$ cat src/rtl/fv_pkg.sv
// Shared FV ring constants and coefficient types for the multiplier/adder datapath.
package fv_pkg;
  localparam int N     = 4;
  localparam int QW    = 5;
  localparam int Q     = 31;
  localparam int EW    = 3;
  localparam int DELTA = Q / 2;
  localparam int IW    = (N > 1) ? $clog2(N) : 1;

  typedef logic [QW-1:0]        coeff_t;
  typedef logic [IW-1:0]        idx_t;
  typedef logic signed [QW+1:0] wide_t;
endpackage

$ cat src/rtl/fv_ct_adder_mod_add_q.sv
// Combinational a + b mod Q for a in [0,Q-1] and signed b with |b| < Q; one correction step.
module mod_add_q
  import fv_pkg::*;
(
  input  coeff_t i_a,
  input  wide_t  i_b,
  output coeff_t o_sum
);

  localparam wide_t QS = wide_t'(Q);

  wide_t w_t;
  wide_t w_r;

  always_comb begin
    w_t = wide_t'({2'b00, i_a}) + i_b;
    w_r = w_t;
    if (w_t < 0) begin
      w_r = w_t + QS;
    end else if (w_t >= QS) begin
      w_r = w_t - QS;
    end
  end

  assign o_sum = w_r[QW-1:0];

endmodule

$ cat src/rtl/fv_ct_adder.sv
// Joins z, e and m streams into ciphertext coefficients c = z + e + DELTA*m mod Q,
// two-stage pipeline with a generated polynomial frame and a sticky framing-error flag.
module fv_ct_adder
  import fv_pkg::*;
(
  input  logic          clk,
  input  logic          s_rst,
  input  logic          i_z_vld,
  output logic          o_z_rdy,
  input  logic          i_z_last,
  input  coeff_t        i_z_data,
  input  logic          i_e_vld,
  output logic          o_e_rdy,
  input  logic          i_e_last,
  input  logic [EW-1:0] i_e_data,
  input  logic          i_m_vld,
  output logic          o_m_rdy,
  input  logic          i_m_last,
  input  logic          i_m_data,
  output logic          o_c_vld,
  input  logic          i_c_rdy,
  output logic          o_c_last,
  output coeff_t        o_c_data,
  output logic          err_last
);

  // Handshake: a beat moves on a rising edge where vld && rdy. Each input rdy depends on
  // the other two vld (never on its own), so the three inputs are consumed together; c holds
  // data/last stable while o_c_vld && !i_c_rdy.
  logic          r_s1_vld;
  coeff_t        r_s1_sum;
  logic [EW-1:0] r_s1_e;
  logic          r_s1_last;
  logic          r_s2_vld;
  coeff_t        r_s2_data;
  logic          r_s2_last;
  idx_t          r_idx;
  logic          r_err;

  logic   w_en;
  logic   w_acc;
  logic   w_idx_last;
  logic   w_lerr;
  wide_t  w_s1_b;
  wide_t  w_s2_b;
  coeff_t w_s1_sum;
  coeff_t w_s2_sum;

  assign w_en       = !r_s2_vld || i_c_rdy;
  assign w_acc      = !s_rst && w_en && i_z_vld && i_e_vld && i_m_vld;
  assign o_z_rdy    = !s_rst && w_en && i_e_vld && i_m_vld;
  assign o_e_rdy    = !s_rst && w_en && i_z_vld && i_m_vld;
  assign o_m_rdy    = !s_rst && w_en && i_z_vld && i_e_vld;
  assign w_idx_last = (r_idx == idx_t'(N - 1));
  assign w_lerr     = (i_z_last != w_idx_last) || (i_e_last != w_idx_last) ||
                      (i_m_last != w_idx_last);
  assign w_s1_b     = i_m_data ? wide_t'(DELTA) : '0;
  assign w_s2_b     = {{(QW + 2 - EW){r_s1_e[EW-1]}}, r_s1_e};

  mod_add_q u_stage1 (
    .i_a   (i_z_data),
    .i_b   (w_s1_b),
    .o_sum (w_s1_sum)
  );

  mod_add_q u_stage2 (
    .i_a   (r_s1_sum),
    .i_b   (w_s2_b),
    .o_sum (w_s2_sum)
  );

  always_ff @(posedge clk or posedge s_rst) begin
    if (s_rst) begin
      r_s1_vld  <= 1'b0;
      r_s1_sum  <= '0;
      r_s1_e    <= '0;
      r_s1_last <= 1'b0;
      r_s2_vld  <= 1'b0;
      r_s2_data <= '0;
      r_s2_last <= 1'b0;
      r_idx     <= '0;
      r_err     <= 1'b0;
    end else begin
      if (w_en) begin
        r_s2_vld  <= r_s1_vld;
        r_s2_data <= w_s2_sum;
        r_s2_last <= r_s1_last;
        r_s1_vld  <= w_acc;
      end
      if (w_acc) begin
        r_s1_sum  <= w_s1_sum;
        r_s1_e    <= i_e_data;
        r_s1_last <= w_idx_last;
        r_idx     <= w_idx_last ? '0 : idx_t'(r_idx + 1'b1);
        if (w_lerr) begin
          r_err <= 1'b1;
        end
      end
    end
  end

  assign o_c_vld  = r_s2_vld;
  assign o_c_last = r_s2_last;
  assign o_c_data = r_s2_data;
  assign err_last = r_err;

endmodule
$ cat config.mk
export PLATFORM = ihp-sg13g2
export DESIGN_NAME = fv_ct_adder
export DESIGN_NICKNAME = d
export VERILOG_FILES = /design/src/rtl/fv_pkg.sv /design/src/rtl/fv_ct_adder_mod_add_q.sv /design/src/rtl/fv_ct_adder.sv
export SDC_FILE = /design/constraint.sdc
export NUM_CORES = 1
export LEC_CHECK = 0
export BUFFER_PORTS_ARGS = -buffer_cell sg13g2_buf_2
export CAP_MARGIN = 30
export CORE_UTILIZATION = 40
export DETAILED_ROUTE_END_ITERATION = 10
export MAX_ROUTING_LAYER = Metal4
export PLACE_DENSITY_LB_ADDON = 0.2
export SETUP_SLACK_MARGIN = 0.3
export SLEW_MARGIN = 20
export SYNTH_ARGS = -nofsm -noshare
export SYNTH_HDL_FRONTEND = slang
export SYNTH_HIERARCHICAL = 1
export SYNTH_SLANG_ARGS = --single-unit
$ cat constraint.sdc
create_clock -name clk -period 4.5 [get_ports clk]
set_clock_uncertainty 0.05 [all_clocks]
set_input_delay 0.9 -clock clk [delete_from_list [all_inputs] [get_ports clk]]
set_output_delay 0.9 -clock clk [all_outputs]
set_load 0.05 [all_outputs]
==> results of run 1 <==
## per-stage QoR
stage	util	setup slack, ns	power [mW]	instances	area (µm²)
2_1_floorplan	-	2.09	0.728	232	3290
3_3_place_gp	0.464	2.05	0.817	270	3600
3_5_place_dp	0.464	1.99	0.824	270	3600
4_1_cts	0.474	2.14	0.903	275	3680
5_1_grt	0.474	2.02	0.966	275	3680
6_report	0.474	2.13	0.898	275	3680
## metal layers
layer / up-vias / part of all wire / GRT usage
Metal4: 0 / 0.020 / 0
Metal5: - / 0 / -
Metal3: 25 / 0.41 / 0.0692
Metal1: 901 / - / -
Metal2: 700 / 0.57 / 0.133
## how the worst min path moves through the flow
stage,end,start,slack [ns],cells after the start
after global placement,r_idx[1],r_idx[1],0.21,1
after global routing,r_idx[1],r_idx[1],0.24,1
final,r_idx[1],r_idx[1],0.23,1
after floorplan,r_idx[1],r_idx[1],0.20,1
after CTS,r_idx[1],r_idx[1],0.23,1
after detailed placement,r_idx[1],r_idx[1],0.22,1
## synthesized netlist by cell type, drive strengths merged
cell     n  area (µm²)
and2     9        81.6
a21o    10         127
and3     2        25.4
buf      1        23.6
nor2    19         145
or2      2        18.1
nor4     1        10.9
nand2b   9        87.1
xor2    13         189
dfrbpq  20         980
a22oi    2        21.7
a21oi   16         145
nand3   15         136
nand2   17         127
nor3    12         131
o21ai   14         127
a221oi   4        58.1
nand4    2        21.8
nand3b   6        76.2
xnor2   17         247
tielo    1        7.26
mux2    18         330
inv      8        43.5
nor2b    1        12.7
or3      5        63.5
## cell type report
type                       instances  area (µm²)  area share
tie                                9        65.3      0.0178
sequential                        20         980       0.267
clock buffer                       5        72.6      0.0197
inverter                           8        43.5      0.0118
multi-input combinational        194        2180       0.593
timing repair buffer              39         334      0.0908
## power breakdown
group	switching, mW	internal, mW
clock	0.0362	0.0408
sequential	0.0306	0.339
combinational	0.247	0.204
## logic make-up (layout without fill, tap and decap cells)
logic type | Yosys count | count (layout) | share of synthesized area
flops | 20 | 20 | 0.303
mux | 18 | 18 | 0.102
xor+xnor | 30 | 30 | 0.135
other cells | 1 | 9 | 0.00224
compound gates | 46 | 46 | 0.148
simple gates | 100 | 100 | 0.289
buf+inv | 9 | 52 | 0.0208
## critical path: stages
cell,delay (ns)
buf_2,0.07
nand2b_2,0.12
nor2_1,0.08
and2_1,0.11
buf_2,0.14
## sequential cells by signal (all words and copies together), names as in the netlist
| signal | cells |
|---|---|
| r_idx | 2 |
| r_s1_last | 1 |
| o_c_vld | 1 |
| err_last | 1 |
| r_s1_e | 3 |
| o_c_data | 5 |
| r_s1_vld | 1 |
| r_s1_sum | 5 |
| o_c_last | 1 |
==> qor.csv, run 1 <==
stage;metric;value;unit
timing;Slew HR;0.867;
timing;pins over their fanout limit;0;
routing;vias;1626;
die;tap cells;0;
clocking;Hold-fix buffers, CTS;0;
final_layout;layout cell share with drive strength beyond 1;0.156;
die;core area;7760;µm²
die;row count;23;
final_layout;fillcell total;505;
routing;DRT Pass-1 Iters;4;
power_and_ir_drop;leakage;266;nW
grt;vias in the first global route;1528;
timing;Slew @ Worst Pin;0.333;ns
setup_path;Worst Setup EP;o_m_rdy;
setup_path;Crit Path Max Fanout;3;
timing;setup repair after global routing missed its margin;false;
final_layout;Layout Nets;295;
die;io pins;29;
final_layout;synthesis-to-finish area growth;13.6;%
synth;synthesized flop and latch total;20;
timing;final critical-path share of the clock period;0.526;
setup_path;FF-to-FF Start;r_s1_e[2];
die;Initial Utilization;0.417;
synth;total number of yosys warnings;5;
routing;drt drc;0;
timing;final hold violations;0;
clocking;Clock Tree Buf Depth;2;
setup_path;R2R Path End;o_c_data[1];
setup_path;Worst Path Arrival;1.42;ns
routing;Iteration-0 DRC Markers;118;
final_layout;Diodes inserted;0;
routing;Routed WL per cell;19.3;µm
setup_path;R2R Setup Slk;2.57;ns
timing;Hold WS;0.227;ns
setup_path;crit path kind;in2out;
clocking;Resized Gates After CTS;0;
grt;Total Routing Usage GR;0.0677;
clocking;CTS clk-pin slew, worst paths;0.04;ns
routing;drt total wl;5300;µm
synth;syn_area_per_cell;14.4;µm²
synth;sequential-to-total area share from yosys stat;0.303;
setup_path;Startpoint Class;input port;
clocking;H-tree depth;2;
grt;first-pass GRT wire length;8800;µm
die;Chip Height;125;µm
grt;global route overflow;0;
setup_path;crit path launch;s_rst;
timing;fin. max-slew vios;0;
routing;Metal4 wire len;107;µm
placed_design;dpl hpwl;4390;µm
min_path;worst min path class;reg2reg;
grt;initial antenna violation count;0;
die;Die ar.;15600;µm²
timing;Final setup viols;0;
timing;setup_tns;0;ns
grt;largest net degree at the start of global routing;9;
clocking;CTS tree;built;
power_and_ir_drop;power density over the cells;244;nW/µm²
synth;Gate Count Post-Synth;224;
routing;Via density;5.91;
flow_run;Max-Cap Viols;0;
die;chip width;125;µm
routing;wl on Metal2;3010;µm
clocking;clk root buf;buf_4;
synth;Netlist cell types;30;
setup_path;Worst Path Required;3.55;ns
placed_design;IO Port Bufs;28;
timing;FMAX;0.422;GHz
clocking;TritonCTS buffer count;5;
timing;crit path time final;2.37;ns
final_layout;commonest non-fill, non-tap cell in the layout;buf_2;
routing;post-route ant nets;0;
setup_path;R2R cell count;10;
routing;WL Metal3;2190;µm
status;run status;complete, no violations;
synth;Cell Area, Synth;3240;µm²
power_and_ir_drop;worst vdd ir;0.00155;V
final_layout;commonest cells after routing, fill and taps aside;28 x buf_2, 20 x dfrbpq_1, 17 x xnor2_1, 17 x nor2_1;
clocking;setup repair bufs after CTS;0;
setup_path;Critical Path Sink Type;output pin;
clocking;clock latency on the worst-skew pair;0.18;ns
clocking;CTS sink cnt;20;
placed_design;Final Wtd Congestion;0.589;
Note: power is estimated with default switching activity, not from simulation.
==> run 2: changes to the inputs <==
--- a/config.mk
+++ b/config.mk
@@ -5,6 +5,7 @@
 export SDC_FILE = /design/constraint.sdc
 export NUM_CORES = 1
 export LEC_CHECK = 0
+export ABC_AREA = 1
 export BUFFER_PORTS_ARGS = -buffer_cell sg13g2_buf_2
 export CAP_MARGIN = 30
 export CORE_UTILIZATION = 40
==> constraint.sdc (replaced) <==
create_clock -name clk -period 2 [get_ports clk]
set_clock_uncertainty 0.05 [all_clocks]
set_input_delay 0.4 -clock clk [delete_from_list [all_inputs] [get_ports clk]]
set_output_delay 0.4 -clock clk [all_outputs]
set_load 0.05 [all_outputs]
==> qor.csv, run 2 <==
stage;metric;value;unit
status;run status;complete, no violations;
routing;post-route ant nets;0;
clocking;CTS tree;built;
grt;global route overflow;0;
synth;count leader, synth;nand2_1;
setup_path;R2R cell count;15;
final_layout;fillcell total;409;
timing;Slew @ Worst Pin;0.211;ns
final_layout;layout cell share with drive strength beyond 1;0.296;
synth;Cell Area, Synth;2790;µm²
synth;leading area contributor after synthesis;dfrbpq_1;
die;Chip Height;118;µm
timing;pins over their fanout limit;0;
grt;initial antenna violation count;0;
placed_design;dpl hpwl;3410;µm
timing;crit path time final;1.58;ns
power_and_ir_drop;worst vdd ir;0.00693;V
synth;total number of yosys warnings;5;
final_layout;synthesis-to-finish area growth;19.0;%
placed_design;placed standard-cell area;3120;µm²
timing;FMAX;0.632;GHz
clocking;Hold-fix buffers, CTS;0;
grt;first-pass GRT wire length;7270;µm
synth;Gate Count Post-Synth;208;
final_layout;Diodes inserted;0;
die;io pins;29;
synth;Netlist cell types;20;
die;tap cells;0;
clocking;CTS clk-pin slew, worst paths;0.04;ns
routing;DRT Pass-1 Iters;4;
grt;Total Routing Usage GR;0.0618;
die;core area;6590;µm²
final_layout;fin area;3320;µm²
timing;setup repair after global routing missed its margin;false;
placed_design;IO Port Bufs;28;
final_layout;register area;987;µm²
setup_path;Crit Path Max Fanout;3;
min_path;WHS Endpoint;err_last;
final_layout;commonest cells after routing, fill and taps aside;58 x nand2_1, 28 x buf_2, 27 x nand2_2;
setup_path;Critical Path Sink Type;flip-flop;
clocking;TritonCTS buffer count;5;
timing;setup_tns;0;ns
die;chip width;118;µm
routing;Via density;4.90;
min_path;min-delay src;err_last;
routing;Routed WL per cell;16.1;µm
final_layout;commonest non-fill, non-tap cell in the layout;nand2_1;
synth;syn_area_per_cell;13.4;µm²
clocking;CTS sink cnt;20;
timing;fin. max-slew vios;0;
final_layout;Layout Nets;287;
setup_path;R2R Path End;o_c_data[3];
setup_path;Worst Path Required;2.02;ns
routing;Iteration-0 DRC Markers;38;
timing;Hold WS;0.232;ns
synth;area share of the largest cell type after synthesis;0.351;
clocking;H-tree depth;2;
routing;drt total wl;4310;µm
min_path;Hold Path Stages;2;
clocking;clock latency on the worst-skew pair;0.19;ns
die;Initial Utilization;0.423;
synth;synthesized flop and latch total;20;
flow_run;Max-Cap Viols;0;
synth;sequential-to-total area share from yosys stat;0.351;
timing;Final setup viols;0;
setup_path;crit path kind;reg2reg;
setup_path;FF-to-FF Start;r_s1_sum[0];
clocking;Clock Tree Buf Depth;2;
timing;final hold violations;0;
grt;vias in the first global route;1395;
synth;largest cells by area after synthesis;dfrbpq_1 35%, nand2_1 15%, nand2_2 11%, xnor2_1 7.3%, xor2_1 6.8%;
final_layout;area of the multi-input gates;1690;µm²
synth;top cells by count, synth;58 x nand2_1, 27 x nand2_2, 20 x dfrbpq_1, 15 x inv_1, 14 x xnor2_1;
synth;Top FF cell, synth;dfrbpq_1;
die;row count;21;
timing;Slew HR;0.916;
grt;largest net degree at the start of global routing;9;
placed_design;Final Wtd Congestion;0.575;
routing;vias;1307;
setup_path;R2R Setup Slk;0.42;ns
power_and_ir_drop;leakage;219;nW
clocking;clk root buf;buf_4;
power_and_ir_drop;Total Power;1.69;mW
setup_path;Worst Path Arrival;1.60;ns
timing;final critical-path share of the clock period;0.792;
power_and_ir_drop;power density over the cells;510;nW/µm²
die;Die ar.;14000;µm²
setup_path;Startpoint Class;flip-flop;
min_path;worst min path class;reg2reg;
routing;drt drc;0;
==> run 2: cell types whose count changed in the layout (fill, tap and decap cells not counted), sizes merged, moves of 9 or more <==
cell / before / now
a21oi: 16 / 2
mux2: 18 / 6
nand2: 17 / 85
a21o: 10 / 0
and2: 9 / 0
nor3: 12 / 1
buf: 44 / 55
nor2b: 1 / 11
==> run 2: logic make-up (layout without fill, tap and decap cells) <==
group,count (synthesis),count (layout),synth area share
other cells,1,7,0.00260
flops,20,20,0.351
buf+inv,18,71,0.0442
xor+xnor,27,27,0.141
simple gates,127,127,0.389
compound gates,9,9,0.0293
mux,6,6,0.0429
==> run 2: power by group <==
group          internal (mW)  total [mW]  switching, mW
Sequential             0.713       0.765         0.0521
Clock                 0.0918       0.179         0.0871
Combinational          0.332       0.747          0.414
Total                   1.14        1.69          0.553
==> run 2: per-stage QoR <==
step | std cells | setup slack, ns | utilization
final | 267 | 0.417 | 0.503
after CTS | 254 | 0.351 | 0.484
after global placement | 249 | 0.188 | 0.473
after global routing | 267 | 0.278 | 0.503
after floorplan | 214 | 0.250 | -
after detailed placement | 249 | 0.151 | 0.473
==> run 2: layout make-up <==
cell class / instances / area share
Inverter: 16 / 0.0279
Sequential cell: 20 / 0.297
Timing Repair Buffer: 50 / 0.130
Multi-Input combinational cell: 169 / 0.508
Tie cell: 7 / 0.0153
Clock buffer: 5 / 0.0219
==> run 2: routing by layer <==
| metal | track usage | part of all wire | wire length, µm | vias up |
|---|---|---|---|---|
| Metal1 | - | - | - | 776 |
| Metal4 | 0 | 0.0039 | 17 | 0 |
| Metal5 | - | 0 | 0 | - |
| Metal3 | 0.0656 | 0.36 | 1570 | 8 |
| Metal2 | 0.119 | 0.63 | 2720 | 523 |
==> run 2: how the worst max path moves through the flow <==
stage,start,endpoint,slack (ns),cells past startpoint
after floorplan,s_rst,o_m_rdy,0.25,3
after global placement,i_m_data,r_s1_sum[3],0.19,16
after detailed placement,i_m_data,r_s1_sum[3],0.15,16
after CTS,i_m_data,r_s1_sum[3],0.35,16
after global routing,r_s1_sum[0],o_c_data[3],0.28,15
final,r_s1_sum[0],o_c_data[3],0.42,15
==> run 2: worst max-delay path, stage by stage (launching register included) <==
cell and delay, ns:
dfrbpq_2 0.20, nand2_2 0.06, o21ai_1 0.13, nand2_1 0.09, nand2_2 0.05, nand2_2 0.05
nand2_2 0.04, xor2_1 0.20, nand2_2 0.09, nand2_2 0.06, nand3_1 0.12, nand2_2 0.06
nand2_2 0.04, nand2_1 0.03, nand2_1 0.05, mux2_2 0.13
==> run 2: timing repair <==
action,in CTS,in global routing
setup buffers,0,13
hold endpoints to repair,0,0
setup endpoints to repair,0,4
gates resized for setup,0,9
==> run 3: changes to the inputs <==
==> constraint.sdc (replaced) <==
create_clock -name clk -period 1.4 [get_ports clk]
set_clock_uncertainty 0.05 [all_clocks]
set_input_delay 0.28 -clock clk [delete_from_list [all_inputs] [get_ports clk]]
set_output_delay 0.28 -clock clk [all_outputs]
set_load 0.05 [all_outputs]
==> qor.csv, run 3 (synthesis gave the netlist of run 2 again) <==
stage;metric;value;unit
status;run status;finished, violations left;
status;failing checks;negative setup slack;
routing;vias;1467;
final_layout;Diodes inserted;0;
timing;crit path time final;1.49;ns
setup_path;Worst Path Arrival;1.51;ns
grt;global route overflow;0;
setup_path;CP delay by family, top;simple AND/OR/NAND/NOR gates;
grt;first-pass GRT wire length;7920;µm
die;row count;21;
timing;final critical-path share of the clock period;1.06;
final_layout;fin area;3900;µm²
min_path;min-delay src;i_e_data[1];
setup_path;crit path launch;i_z_data[0];
grt;largest net degree at the start of global routing;9;
timing;FMAX;0.672;GHz
final_layout;layout cell share with drive strength beyond 1;0.303;
routing;Iteration-0 DRC Markers;74;
routing;post-route ant nets;0;
power_and_ir_drop;Total Power;2.60;mW
timing;pins over their fanout limit;0;
timing;setup_tns;-0.420;ns
placed_design;Final Wtd Congestion;0.599;
setup_path;Startpoint Class;input port;
setup_path;max incr delay on CP;0.14;ns
placed_design;placed standard-cell area;3460;µm²
timing;setup repair after global routing missed its margin;true;
power_and_ir_drop;leakage;194;nW
setup_path;Crit Path Max Fanout;2;
placed_design;IO Port Bufs;28;
die;Chip Height;118;µm
final_layout;Layout Nets;332;
grt;Total Routing Usage GR;0.0673;
flow_run;Max-Cap Viols;0;
final_layout;commonest non-fill, non-tap cell in the layout;buf_1;
setup_path;Worst Path Required;1.42;ns
final_layout;commonest cells after routing, fill and taps aside;64 x buf_1, 55 x nand2_1, 30 x nand2_2;
setup_path;Slowest cell on crit path;o21ai_1;
die;Die ar.;14000;µm²
timing;Slew HR;0.909;
routing;Via density;4.67;
die;tap cells;0;
grt;vias in the first global route;1526;
clocking;clk root buf;buf_4;
min_path;worst min path class;in2reg;
timing;Setup WS post-layout;-0.0877;ns
clocking;CTS sink cnt;20;
placed_design;dpl hpwl;3670;µm
final_layout;fillcell total;377;
timing;Slew @ Worst Pin;0.227;ns
setup_path;Critical Path Sink Type;flip-flop;
routing;drt drc;0;
routing;DRT Pass-1 Iters;4;
final_layout;synthesis-to-finish area growth;39.9;%
die;chip width;118;µm
setup_path;Most common cell on crit path;nand2_2;
setup_path;FF-to-FF Start;r_s1_sum[0];
power_and_ir_drop;worst vdd ir;0.0100;V
die;core area;6590;µm²
clocking;Hold-fix buffers, CTS;0;
die;Initial Utilization;0.423;
clocking;clock latency on the worst-skew pair;0.18;ns
clocking;CTS clk-pin slew, worst paths;0.04;ns
clocking;CTS tree;built;
timing;Final setup viols;9;
clocking;TritonCTS buffer count;5;
setup_path;crit path kind;in2reg;
setup_path;critical path cell sequence;buf_16 > nand2_2 > o21ai_1 > nand2_1 > nand2_2 > buf_2 > xnor2_1 > nor2_2 > nand2_2 > nand2_2 > nand3_1 > nand2_2 > nand2_2 > nand2_2 > nand2_1 > nand2_1 > nand2_1;
routing;Routed WL per cell;15.5;µm
setup_path;Buf/Inv on CP;2;
timing;fin. max-slew vios;0;
clocking;H-tree depth;2;
clocking;Clock Tree Buf Depth;2;
power_and_ir_drop;power density over the cells;667;nW/µm²
timing;final hold violations;0;
grt;initial antenna violation count;0;
final_layout;register area;989;µm²
setup_path;R2R Setup Slk;-0.09;ns
die;io pins;29;
routing;drt total wl;4860;µm
final_layout;area of the multi-input gates;1730;µm²
-- run 3: cell types whose count changed in the layout (fill, tap and decap cells not counted), sizes merged --
cell / change
buf: +47
-- run 3: repair_timing --
action,CTS,global route
pin swaps,17,17
gates cloned,0,0
setup endpoints to repair,12,15
resized for setup,16,13
setup buffers,10,10
-- run 3: path summary, 6_finish.rpt --
kind | end | cells past startpoint
max reg2reg | o_c_data[3] | 18
min in group asynchronous | r_idx[0] | 2
max in group asynchronous | r_s1_sum[3] | 3
min reg2reg | err_last | 2
max | r_s1_sum[3] | 17
min | r_s1_e[1] | 3
-- run 3: worst reg2reg max path: cells and delay by family (launching register included) --
kind / cells / stage delay [ns]
compound gates: 1 / 0.12
flops: 1 / 0.19
mux: 1 / 0.12
simple gates: 16 / 0.90
-- run 3: metal layers --
metal	wire [µm]	track usage	vias up
Metal2	2990	0.127	588
Metal3	1800	0.0732	13
Metal5	0	-	-
Metal4	67	0	0
Metal1	-	-	866
-- run 3: report_power, final --
part	internal (mW)	switching (mW)
registers	1.02	0.0644
clock network	0.147	0.122
logic	0.602	0.647
-- run 3: area by class of cell --
cell class                 count  share of cell area
clock buffer                   7              0.0223
inverter                      16              0.0288
multi-input combinational    169               0.443
sequential                    20               0.253
tie                            7              0.0130
timing repair buffer          95               0.239
-- run 3: per-stage QoR --
| step | worst slack [ns] | std cells | utilization | hold slack, ns |
|---|---|---|---|---|
| finish | -0.0877 | 314 | 0.592 | 0.214 |
| global route | -0.239 | 314 | 0.592 | 0.213 |
| CTS | -0.0819 | 304 | 0.569 | 0.209 |
| detailed placement | -0.199 | 287 | 0.525 | 0.226 |
| global placement | -0.139 | 287 | 0.525 | 0.224 |
| floorplan | -0.0684 | 214 | - | 0.216 |
